`src/rtl/freq_div_ctrl_pkg.sv`:
```
// Shared constants, state encoding and path-select helper for the clock-divider controller.
package freq_div_ctrl_pkg;

  localparam int DEF_SIZE = 8;

  typedef enum logic [2:0] {
    ST_IDLE   = 3'd0,
    ST_DRAIN  = 3'd1,
    ST_HOLD   = 3'd2,
    ST_SETTLE = 3'd3,
    ST_RUN    = 3'd4
  } state_e;

  typedef struct packed {
    logic even_en;
    logic odd_en;
    logic bypass;
  } path_t;

  function automatic path_t path_sel(input logic is_one, input logic is_odd);
    path_t p;
    p = '0;
    if (is_one)      p.bypass  = 1'b1;
    else if (is_odd) p.odd_en  = 1'b1;
    else             p.even_en = 1'b1;
    return p;
  endfunction

endpackage

```
`src/rtl/freq_div_sync.sv`:
```
// Two-flop synchronizer for the divided clock fed back from the dividers.
module freq_div_sync (
  input  logic clk,
  input  logic reset,
  input  logic d,
  output logic q
);

  logic meta_q, meta_d;
  logic sync_q, sync_d;

  always_comb begin
    meta_d = d;
    sync_d = meta_q;
  end

  // NOTE: sequential state uses non-blocking assignments so every flop samples pre-edge values.
  always_ff @(posedge clk) begin
    if (!reset) begin
      meta_q <= 1'b0;
      sync_q <= 1'b0;
    end else begin
      meta_q <= meta_d;
      sync_q <= sync_d;
    end
  end

  assign q = sync_q;

endmodule

```
`src/rtl/freq_div_ctrl.sv`:
```
// Division-factor controller: accepts a new factor, drains the running divider,
// resets it, selects the even/odd/bypass path and reports lock after settling.
module freq_div_ctrl
  import freq_div_ctrl_pkg::*;
#(
  parameter int SIZE       = DEF_SIZE,
  parameter int RST_CYCLES = 2
) (
  input  logic            clk,
  input  logic            reset,
  input  logic            req_valid,
  input  logic [SIZE-1:0] req_n,
  output logic            req_ready,
  input  logic            div_out,
  output logic [SIZE-1:0] div_n,
  output logic            div_reset,
  output logic            even_en,
  output logic            odd_en,
  output logic            bypass,
  output logic            locked,
  output logic            err
);

  state_e          state_q, state_d;
  logic [SIZE-1:0] div_n_q, div_n_d;
  logic [SIZE-1:0] pend_q, pend_d;
  logic [SIZE+1:0] tmo_q, tmo_d;
  logic [SIZE:0]   settle_q, settle_d;
  logic [3:0]      hold_q, hold_d;
  logic [1:0]      zero_q, zero_d;
  path_t           path_q, path_d;
  logic            div_reset_q, div_reset_d;
  logic            locked_q, locked_d;
  logic            req_ready_q, req_ready_d;
  logic            err_q, err_d;

  logic            div_sync;
  logic            accept;
  logic [SIZE+1:0] tmo_lim;
  logic [SIZE:0]   settle_lim;

  freq_div_sync u_sync (
    .clk   (clk),
    .reset (reset),
    .d     (div_out),
    .q     (div_sync)
  );

  // Limits are widened so 2*div_n+4 and 2*div_n never wrap at the largest factor.
  assign tmo_lim    = {1'b0, div_n_q, 1'b0} + (SIZE+2)'(4);
  assign settle_lim = {div_n_q, 1'b0};
  assign accept     = req_valid && req_ready_q;

  // NOTE: every always_comb output gets a default first so no latch is inferred.
  always_comb begin
    state_d  = state_q;
    div_n_d  = div_n_q;
    pend_d   = pend_q;
    tmo_d    = '0;
    settle_d = '0;
    hold_d   = '0;
    zero_d   = '0;
    err_d    = 1'b0;

    unique case (state_q)
      ST_IDLE, ST_RUN: begin
        if (accept) begin
          if (req_n == '0) begin
            err_d = 1'b1;
          end else if (!(state_q == ST_RUN && req_n == div_n_q)) begin
            pend_d  = req_n;
            state_d = (state_q == ST_IDLE) ? ST_HOLD : ST_DRAIN;
          end
        end
      end
      ST_DRAIN: begin
        tmo_d  = tmo_q + 1'b1;
        zero_d = div_sync ? 2'd0 : zero_q + 2'd1;
        if (zero_d == 2'd2 || tmo_d == tmo_lim) state_d = ST_HOLD;
      end
      ST_HOLD: begin
        hold_d = hold_q + 1'b1;
        if (hold_d == 4'(RST_CYCLES)) state_d = ST_SETTLE;
      end
      ST_SETTLE: begin
        settle_d = settle_q + 1'b1;
        if (settle_d == settle_lim) state_d = ST_RUN;
      end
      default: state_d = ST_IDLE;
    endcase

    if (state_d == ST_HOLD && state_q != ST_HOLD) div_n_d = pend_d;

    // Outputs are registered from the next state so they line up with state_q.
    req_ready_d = (state_d == ST_IDLE) || (state_d == ST_RUN);
    locked_d    = (state_d == ST_RUN);
    div_reset_d = (state_d == ST_IDLE) || (state_d == ST_HOLD);
    path_d      = ((state_d == ST_SETTLE) || (state_d == ST_RUN))
                  ? path_sel(div_n_d == SIZE'(1), div_n_d[0]) : '0;
  end

  always_ff @(posedge clk) begin
    if (!reset) begin
      state_q     <= ST_IDLE;
      div_n_q     <= SIZE'(1);
      pend_q      <= '0;
      tmo_q       <= '0;
      settle_q    <= '0;
      hold_q      <= '0;
      zero_q      <= '0;
      path_q      <= '0;
      div_reset_q <= 1'b1;
      locked_q    <= 1'b0;
      req_ready_q <= 1'b1;
      err_q       <= 1'b0;
    end else begin
      state_q     <= state_d;
      div_n_q     <= div_n_d;
      pend_q      <= pend_d;
      tmo_q       <= tmo_d;
      settle_q    <= settle_d;
      hold_q      <= hold_d;
      zero_q      <= zero_d;
      path_q      <= path_d;
      div_reset_q <= div_reset_d;
      locked_q    <= locked_d;
      req_ready_q <= req_ready_d;
      err_q       <= err_d;
    end
  end

  assign req_ready = req_ready_q;
  assign div_n     = div_n_q;
  assign div_reset = div_reset_q;
  assign even_en   = path_q.even_en;
  assign odd_en    = path_q.odd_en;
  assign bypass    = path_q.bypass;
  assign locked    = locked_q;
  assign err       = err_q;

endmodule

```
`config.mk`:
```
export PLATFORM = ihp-sg13g2
export DESIGN_NAME = freq_div_ctrl
export DESIGN_NICKNAME = d
export VERILOG_FILES = /design/src/rtl/freq_div_ctrl_pkg.sv /design/src/rtl/freq_div_sync.sv /design/src/rtl/freq_div_ctrl.sv
export SDC_FILE = /design/constraint.sdc
export NUM_CORES = 1
export LEC_CHECK = 0
export BUFFER_PORTS_ARGS = -buffer_cell sg13g2_buf_2
export CORE_ASPECT_RATIO = 1.75
export CORE_MARGIN = 25
export CORE_UTILIZATION = 45
export DETAILED_ROUTE_END_ITERATION = 12
export HOLD_SLACK_MARGIN = 0.1
export PLACE_DENSITY_LB_ADDON = 0.15
export SLEW_MARGIN = 10
export SYNTH_ARGS = -nofsm -noshare
export SYNTH_HDL_FRONTEND = slang
export SYNTH_SLANG_ARGS = --single-unit
export TNS_END_PERCENT = 30
```
`constraint.sdc`:
```
create_clock -name clk -period 1.9 [get_ports clk]
set_input_delay 0.19 -clock clk [delete_from_list [all_inputs] [get_ports clk]]
set_output_delay 0.19 -clock clk [all_outputs]
set_load 0.03 [all_outputs]
```
==> results.cfg, run 1 <==
[power_and_ir_drop]
power_density_mw_per_mm2 = 399.0
total_power_mw = 2.450
leakage_nw = 374.0
peakVddDrop_uv = 8127

[detailed_routing]
wl_metal4_um = 270
metal3_length_um = 3258
routed_wirelength_um = 9203
detail-route-antenna-nets = 0
wire_per_inst_um = 22.45
first_pass_iters = 4
wl_metal2_um = 5674
vias = 2221
drt_iter0_drc = 99
via_per_inst = 5.417
drc = 0

[run_status]
status = finished, final reports clean

[synth]
synth_area_per_cell_um2 = 17.22
synth_cells = 315
synth_seq_area_share_pct = 46.96
ys_warn_count = 1
ys_types = 32
synthesis.area_mm2 = 0.005425
ys_seq_elements = 52

[layout]
final_cell_mix = 52 x tiehi, 48 x dfrbpq_1, 33 x xnor2_1
fill_cells = 725
syn_to_final_growth_pct = 13.21
drive_gt1_share_pct = 12.20
diodes = 0
num-nets-final = 420
fin_cells = 410
layout_commonest_cell = tiehi
design_area_mm2 = 0.006142

[sta]
skew_ns = 0.004705
setup_tns_ns = 0
layout_setup_ws_ns = 0.1471
setup_viol = 0
hold_viol = 0
maxSlewViolCount = 0
slew-limit-headroom_pct = 87.04
finalCritPeriodShare_pct = 92.26
worst_pin_slew_ns = 0.3250
rsz0062_at_grt = false
final.min_clock_period_ns = 1.753
max_clock_freq_mhz = 570.5
drv_fanout = 0

[worst_setup_path]
cp_data_required_time_ns = 1.95
path_cells = and4_2 > nand4_1 > xor2_1 > mux2_1 > or2_1 > a221oi_1 > buf_2 > mux2_1 > nor2_1
crit_type = reg -> reg
critPathMaxStageDelay_ns = 0.24
cp_max_fo = 7
crit_top_cell = mux2_1
start_kind = flip-flop
cp_data_arrival_time_ns = 1.80
cp-end-kind = flip-flop
cp_slowest_cell = and4_2

[cts]
holdBufCountCts = 0
cts_root_buf = buf_8
cts.sink_count = 52
clk_pin_slew_worst_paths_ns = 0.03
cts_tree = done
htree_levels = 3
cts_buffer_depth = 2
numCtsBuffers = 9
clk_latency_ns = 0.18

[floorplan]
ioPinCount = 27
tapCellCount = 0
core_area_mm2 = 0.01186
die_x_um = 133
fp.dieH_um = 195.3
die_area_mm2 = 0.02597
start_util_pct = 45.75
fp-row-count = 38

[global_routing]
grt-ovfl-total = 0
track_usage_pct = 5.148
grt_pass1_wl_um = 14590
first_global_vias = 2225
grt_max_degree = 9
antenna_found_initial = 0

[job]
maxCapViolCount = 0

[placed_design]
portBuffers = 26
dpl-instance-area_mm2 = 0.005873
gp_congestion = 0.4845
pre_cts_slack_ns = 0.1087
hpwl_um = 7422
placed_cells = 394

[hold_path]
min_path_type = in -> reg
[synth_stat cells]
library cell  number  area [µm²]
nand2b_1           6       54.43
nor2_2             1       10.89
nand3_1           12       108.9
nor4_1             6       65.32
and4_1             3       43.55
o21ai_1           16       145.2
a22oi_1            1       10.85
buf_1              6       43.55
nand2_2            3       32.66
nand2_1           28       203.2
buf_8             10       235.9
a21o_1             1       12.70
inv_1              8       43.55
mux2_2             1       19.96
tiehi              1       7.258
nand3b_1           2       25.40
and4_2             1       16.33
a221oi_1           3       43.55
and3_1             1       12.70
dfrbpq_1          52        2547
xnor2_1           33       479.0
nor3_1            13       117.9
and2_1            17       154.2
xor2_1            14       203.2
nand4_1            8       87.09
nor2_1            27       196.0
or2_2              2       21.77
nor2b_1           12       108.9
buf_4              2       29.03
or2_1              5       45.36
mux2_1            13       235.9
a21oi_1            7       63.50
[registers in the layout, summed over array words and instances, names as in the netlist, 2 cells and up]
register / flops
div_n: 8
hold_q: 4
pend_q: 8
settle_q: 9
state_q: 3
tmo_q: 10
zero_q: 2
[what timing repair did]
action	CTS	global route
setup buffers	0	3
gates resized for setup	0	5
endpoints found under the setup margin	0	8
[path summary, 6_finish.rpt]
| path | to | cells past startpoint | slack (ns) | start |
|---|---|---|---|---|
| setup / recovery | bypass$_SDFF_PN0_ | 9 | 0.15 | tmo_q[3]$_SDFF_PN0_ |
| hold / removal | u_sync.meta_q$_SDFF_PN0_ | 2 | 0.16 | div_out |
| setup reg to reg | bypass$_SDFF_PN0_ | 9 | 0.15 | tmo_q[3]$_SDFF_PN0_ |
| hold reg to reg | u_sync.q$_SDFF_PN0_ | 1 | 0.26 | u_sync.meta_q$_SDFF_PN0_ |
[cell families after synthesis]
family,after synthesis,synth area share [%]
flip-flops,52,46.96
multiplexers,14,4.716
AO/OA/AOI/OAI,28,5.083
XOR/XNOR,47,12.58
other,1,0.1338
buffers and inverters,26,6.488
AND/OR/NAND/NOR,147,24.05
[per-stage QoR]
step           hold slack (ns)  utilization, %
6_report                0.1643           51.79
5_1_grt                 0.1472           51.79
4_1_cts                 0.1502           51.50
3_5_place_dp            0.2533           49.53
3_3_place_gp            0.2530           49.53
2_1_floorplan           0.2486               -
[power breakdown]
| part | internal, mW | switching, mW | total (mW) |
|---|---|---|---|
| registers | 1.53 | 0.0291 | 1.56 |
| logic | 0.120 | 0.146 | 0.267 |
| clock network | 0.355 | 0.267 | 0.622 |
| total | 2.01 | 0.443 | 2.45 |
[worst max-delay path, delay by kind of cell (launching register included)]
| family | cells | cell delay [ns] |
|---|---|---|
| XOR/XNOR | 1 | 0.17 |
| buffers and inverters | 1 | 0.15 |
| AO/OA/AOI/OAI | 1 | 0.12 |
| flip-flops | 1 | 0.23 |
| AND/OR/NAND/NOR | 4 | 0.56 |
| multiplexers | 2 | 0.38 |
[final cells by class]
cell class / count / area [µm²] / area share, %
flip-flops and latches: 52 / 2555 / 41.60
inverters: 8 / 43.55 / 0.7090
clock buffers: 9 / 212.3 / 3.456
clock inverters: 4 / 21.77 / 0.3545
tie cells: 52 / 377.4 / 6.145
multi-input cells: 236 / 2518 / 41.00
repair buffers: 49 / 413.7 / 6.736
[routing by layer]
layer | global-route usage [%] | share of wire [%] | vias up
Metal1 | - | - | 1232
Metal2 | 14.79 | 62 | 945
Metal3 | 6.690 | 35 | 44
Metal4 | 0 | 2.9 | 0
Metal5 | 0 | 0 | -
Power figures use the tool's default switching activity.
==> run 2, diff against run 1 <==
--- a/config.mk
+++ b/config.mk
@@ -6,9 +6,9 @@
 export NUM_CORES = 1
 export LEC_CHECK = 0
-export BUFFER_PORTS_ARGS = -buffer_cell sg13g2_buf_2
 export CORE_ASPECT_RATIO = 1.75
 export CORE_MARGIN = 25
 export CORE_UTILIZATION = 45
 export DETAILED_ROUTE_END_ITERATION = 12
+export DONT_BUFFER_PORTS = 1
 export HOLD_SLACK_MARGIN = 0.1
 export PLACE_DENSITY_LB_ADDON = 0.15
==> constraint.sdc (replaced) <==
create_clock -name clk -period 1.9 [get_ports clk]
set_input_delay 0.19 -clock clk [delete_from_list [all_inputs] [get_ports clk]]
set_output_delay 0.19 -clock clk [all_outputs]
set_load 0.02 [all_outputs]
==> run 2 against run 1 <==
Compared with the run above:
- maximum frequency about the same
- combinational power down 12%
- first-iteration DRC count up 11%
- non-clock buffer count down 20
- sequential power about the same
- cell count down 4.9%
- largest cell class unchanged
- sequential cell count unchanged
- critical path type unchanged
- power down 1.0%
- final area down 2.9%
- critical path depth up 1
- clock skew up 0.0012 ns
- critical endpoint is now div_n[0]$_SDFF_PN1_
==> results.cfg, run 2 (synthesis gave the netlist of run 1 again) <==
[power_and_ir_drop]
power_density_mw_per_mm2 = 406.4
combPwrFrac_pct = 9.6
sw_frac_of_total_pct = 17.61
p_switching_uw = 426.9
p_int_mw = 1.997
leakage_nw = 388.9
peakVddDrop_uv = 3372
p_seq_share_pct = 64.7
p_clk_share_pct = 25.7

[layout]
drive_gt1_share_pct = 6.667
fin_cells = 390
final_util_pct = 50.31
layout_commonest_cell = tiehi
final-seq-area_mm2 = 0.002555
largest_reg_flops = 10
diodes = 0
num-nets-final = 400
final_cell_mix = 52 x tiehi, 48 x dfrbpq_1, 33 x xnor2_1
fill_cells = 697
multi_input_area_mm2 = 0.002518
top_regs = tmo_q x10, settle_q x9
syn_to_final_growth_pct = 9.967
regMostFlops = tmo_q

[sta]
whs_ns = 0.1033
final.min_clock_period_ns = 1.755
skew_ns = 0.005922
max_clock_freq_mhz = 569.9
setup_tns_ns = 0
maxSlewViolCount = 0
drv_fanout = 0
setup_viol = 0
hold_viol = 0
worst_pin_slew_ns = 0.3321
slew-limit-headroom_pct = 86.76
finalCritPeriodShare_pct = 92.35

[detailed_routing]
metal3_length_um = 3182
wire_per_inst_um = 23.78
detail-route-antenna-nets = 0
drt_iter0_drc = 110
wl_metal4_um = 413
drc = 0
via_per_inst = 5.595
top_layer = Metal4
routed_wirelength_um = 9275
first_pass_iters = 4
vias = 2182
wl_metal2_um = 5678

[cts]
cts_buffer_depth = 2
cts_root_buf = buf_8
cts.sink_count = 52
clk_latency_ns = 0.18
cts_tree = done
numCtsBuffers = 9
clk_pin_slew_worst_paths_ns = 0.03
htree_levels = 3

[global_routing]
grt-ovfl-total = 0
grt_max_degree = 26
track_usage_pct = 5.140
first_global_vias = 2214
grt_pass1_wl_um = 14520
antenna_found_initial = 0

[worst_setup_path]
cp_slowest_cell = and4_2
critPathTopFamily = simple AND/OR/NAND/NOR gates
r2r-start = tmo_q[2]$_SDFF_PN0_
cp_data_required_time_ns = 1.96
cp_data_arrival_time_ns = 1.82
cp_max_fo = 7
critPathMaxStageDelay_ns = 0.23
cp-end-kind = flip-flop
path_cells = and4_2 > xnor2_1 > or2_2 > a221oi_1 > nand4_1 > a221oi_1 > buf_2 > buf_1 > nand2b_1 > nand3_1
worstSetupStartpoint = tmo_q[2]$_SDFF_PN0_
start_kind = flip-flop
crit_top_cell = a221oi_1
crit_buf_inv = 2
crit_type = reg -> reg

[placed_design]
placed_cells = 373
hpwl_um = 7335
portBuffers = 0
gp_congestion = 0.4839

[job]
maxCapViolCount = 0

[hold_path]
min_from = reset
min_path_type = in -> reg

[floorplan]
die_x_um = 133
fp-row-count = 38
core_area_mm2 = 0.01186
start_util_pct = 45.75
tapCellCount = 0
fp.dieH_um = 195.3
die_area_mm2 = 0.02597
ioPinCount = 27

[run_status]
status = finished, final reports clean
run 2: power groups by stage:
stage                     registers, mW  logic [mW]  clock network, mW
after detailed placement           1.58       0.226                  0
after global placement             1.58       0.226                  0
final                              1.57       0.234              0.623
after global routing               1.57       0.263              0.676
after floorplan                    1.57       0.210                  0
after CTS                          1.57       0.229              0.635
run 2: path summary, 6_finish.rpt:
| check | endpoint | slack (ns) | cells after the start |
|---|---|---|---|
| setup reg to reg | div_n[0]$_SDFF_PN1_ | 0.15 | 10 |
| hold reg to reg | u_sync.q$_SDFF_PN0_ | 0.27 | 1 |
| setup / recovery | div_n[0]$_SDFF_PN1_ | 0.15 | 10 |
| hold / removal | pend_q[0]$_SDFF_PN0_ | 0.10 | 1 |
run 2: cell type report:
type / instances / area share [%]
inverter: 8 / 0.7299
sequential: 52 / 42.82
timing repair buffer: 29 / 3.984
clock buffer: 9 / 3.558
clock inverter: 4 / 0.3650
tie: 52 / 6.326
multi-input combinational: 236 / 42.21
run 2: through the flow:
step,setup slack (ns),power [mW],area [µm²]
after floorplan,0.2457,1.782,5795
after global placement,0.08604,1.808,5672
after detailed placement,0.03829,1.809,5672
after CTS,0.02005,2.431,5922
after global routing,-0.001447,2.510,5966
final,0.1454,2.425,5966
run 2: routing by layer:
layer   up-vias  track usage [%]
Metal3       47            6.362
Metal1     1186                -
Metal2      949            14.70
Metal5        -                0
Metal4        0           0.4715
run 2: worst reg2reg max path, stage delays in order, from the launching register on:
cell	delay [ns]
dfrbpq_2	0.22
and4_2	0.23
xnor2_1	0.12
or2_2	0.15
a221oi_1	0.13
nand4_1	0.15
a221oi_1	0.22
buf_2	0.14
buf_1	0.11
nand2b_1	0.08
nand3_1	0.07
run 2: repair_timing:
action	CTS	global route
hold endpoints to repair	1	1
gates resized for setup	0	7
hold buffers	1	1
setup buffers	0	2
setup endpoints to repair	0	10
==> run 3, diff against run 2 <==
ABC_AREA = 1   (was default)
==> run 3 against run 2 <==
Compared with the run above:
- the flow now finishes with violations (setup timing)
- largest power group unchanged
- die area decreased by 5.5%
- register-to-register slack got worse by 0.19 ns
- cell count increased by 24%
==> results.cfg, run 3 <==
[run_status]
status = complete, but fails checks
violations = setup timing

[job]
maxCapViolCount = 0

[layout]
drive_gt1_share_pct = 12.63
multi_input_area_mm2 = 0.002248
largest_reg_flops = 10
final_cell_mix = 68 x buf_1, 52 x tiehi, 50 x nor2_1
num-nets-final = 493
diodes = 0
layout_commonest_cell = buf_1
regMostFlops = tmo_q
design_area_mm2 = 0.006281
fin_cells = 483
top_regs = tmo_q x10, settle_q x9
syn_to_final_growth_pct = 25.80
fill_cells = 632
final-seq-area_mm2 = 0.002555

[synth]
ys_top_cells_by_count = 56 x nor2_1, 52 x dfrbpq_1, 47 x nand2_1, 43 x inv_1, 25 x a21oi_1
synth_seq_area_share_pct = 51.02
yosys.area_share.simple_pct = 29.25
synth_cells = 340
ys_types = 23
synth_compound_area_share_pct = 7.335
synth_comb_area_leader = simple AND/OR/NAND/NOR gates
synth_flop_cell = dfrbpq_1
synth_area_leaders = dfrbpq_1 51%, nor2_1 8.1%, nand2_1 6.8%
yosysTopAreaCell = dfrbpq_1
synth_xor_area_share_pct = 6.686
synth_top_area_share_pct = 51.02
yosysMostFrequentCell = nor2_1
synthesis.area_mm2 = 0.004993
ys_seq_elements = 52
ys_warn_count = 1
synthMuxAreaShare_pct = 0
synth_area_per_cell_um2 = 14.69

[power_and_ir_drop]
p_seq_share_pct = 68.8
p_clk_share_pct = 18.5
sw_frac_of_total_pct = 18.61
p_switching_uw = 416.9
power_density_mw_per_mm2 = 356.7
leakage_nw = 293.9
p_int_mw = 1.823
combPwrFrac_pct = 12.7
peakVddDrop_uv = 3143

[cts]
htree_levels = 3
cts.sink_count = 52
clk_pin_slew_worst_paths_ns = 0.05
cts_root_buf = buf_4
cts_tree = done
clk_latency_ns = 0.24
cts_buffer_depth = 2
numCtsBuffers = 9

[detailed_routing]
via_per_inst = 5.186
vias = 2505
routed_wirelength_um = 9915
drt_iter0_drc = 142
drc = 0
detail-route-antenna-nets = 0
first_pass_iters = 4
wire_per_inst_um = 20.53

[sta]
whs_ns = 0.1292
layout_setup_ws_ns = -0.04321
max_clock_freq_mhz = 514.6
maxSlewViolCount = 0
slew-limit-headroom_pct = 87.45
drv_fanout = 0
finalCritPeriodShare_pct = 102.3
final.min_clock_period_ns = 1.943
setup_viol = 3
worst_pin_slew_ns = 0.3146
hold_viol = 0
rsz0062_at_grt = true
skew_ns = 0.006419

[placed_design]
portBuffers = 0
placed_cells = 445
gp_congestion = 0.4654
pre_cts_slack_ns = -0.09474
hpwl_um = 7651
dpl-instance-area_mm2 = 0.005790

[global_routing]
antenna_found_initial = 0
first_global_vias = 2403
grt_pass1_wl_um = 15310
grt-ovfl-total = 0
track_usage_pct = 5.670
grt_max_degree = 9

[worst_setup_path]
cp_max_fo = 4
cp_data_arrival_time_ns = 2.05
cp_data_required_time_ns = 2.01
crit_type = reg -> reg
cp-end-kind = flip-flop
start_kind = flip-flop

[floorplan]
die_x_um = 129.6
tapCellCount = 0
die_area_mm2 = 0.02454
fp-row-count = 36
core_area_mm2 = 0.01071
ioPinCount = 27
start_util_pct = 46.61
fp.dieH_um = 189.3

[hold_path]
min_path_type = in -> reg
[run 3: cell families (layout without fill, tap and decap cells)]
kind of cell	after synthesis	after routing
AND/OR/NAND/NOR	176	176
flip-flops	52	52
buffers and inverters	49	141
AO/OA/AOI/OAI	39	39
XOR/XNOR	23	23
other	1	52
[run 3: per-stage QoR]
| stage | TNS [ns] | util (%) | power, mW |
|---|---|---|---|
| floorplan | 0 | - | 1.711 |
| global placement | -0.07207 | 54.05 | 1.798 |
| detailed placement | -0.09474 | 54.05 | 1.800 |
| CTS | -0.03513 | 57.38 | 2.246 |
| global route | -1.241 | 58.64 | 2.331 |
| finish | -0.1115 | 58.64 | 2.240 |
[run 3: worst paths after layout]
check | startpoint | cells past startpoint | slack (ns) | end
hold / removal | req_n[0] | 2 | 0.13 | pend_q[0]$_SDFF_PN0_
setup reg to reg | tmo_q[0]$_SDFF_PN0_ | 21 | -0.04 | even_en$_SDFF_PP0_
setup / recovery | tmo_q[0]$_SDFF_PN0_ | 21 | -0.04 | even_en$_SDFF_PP0_
hold reg to reg | u_sync.q$_SDFF_PN0_ | 1 | 0.26 | zero_q[0]$_SDFF_PN0_
[run 3: power by group through the flow]
stage	clock, mW	combinational, mW	sequential, mW
after floorplan	0	0.140	1.57
after global placement	0	0.236	1.56
after detailed placement	0	0.238	1.56
after CTS	0.438	0.267	1.54
after global routing	0.475	0.313	1.54
final	0.414	0.284	1.54
[run 3: timing repair]
action,CTS,global route
setup buffers,12,9
hold buffers,3,1
hold endpoints to repair,9,1
pin swaps,11,13
gates resized for setup,18,13
setup endpoints to repair,5,15
[run 3: worst max-delay path: stages, from the launching register on]
cell	delay, ns
dfrbpq_2	0.20
nand2_2	0.06
nor3_2	0.10
buf_2	0.12
nand2_2	0.06
xor2_1	0.12
xnor2_1	0.11
nor2_1	0.08
nand2_1	0.07
nor2_2	0.05
nand3_1	0.10
nand2_2	0.05
nand2_2	0.07
a21oi_2	0.09
buf_2	0.13
nand2b_1	0.10
nand2_2	0.06
nor2_2	0.04
nand2_2	0.04
buf_1	0.08
nor2_2	0.03
nor3_1	0.07
[run 3: metal layers]
layer	part of all wire, %	wire length, µm	GRT usage (%)
Metal5	0	0	0
Metal4	3.2	317	0
Metal3	35	3457	7.164
Metal2	62	6140	16.71
[run 3: area by class of cell]
type	count	area share (%)
Sequential cell	52	40.67
Multi-Input combinational cell	238	35.79
Timing Repair Buffer	84	11.27
Tie cell	52	6.008
Inverter	44	3.842
Clock buffer	9	2.080
Clock inverter	4	0.3466
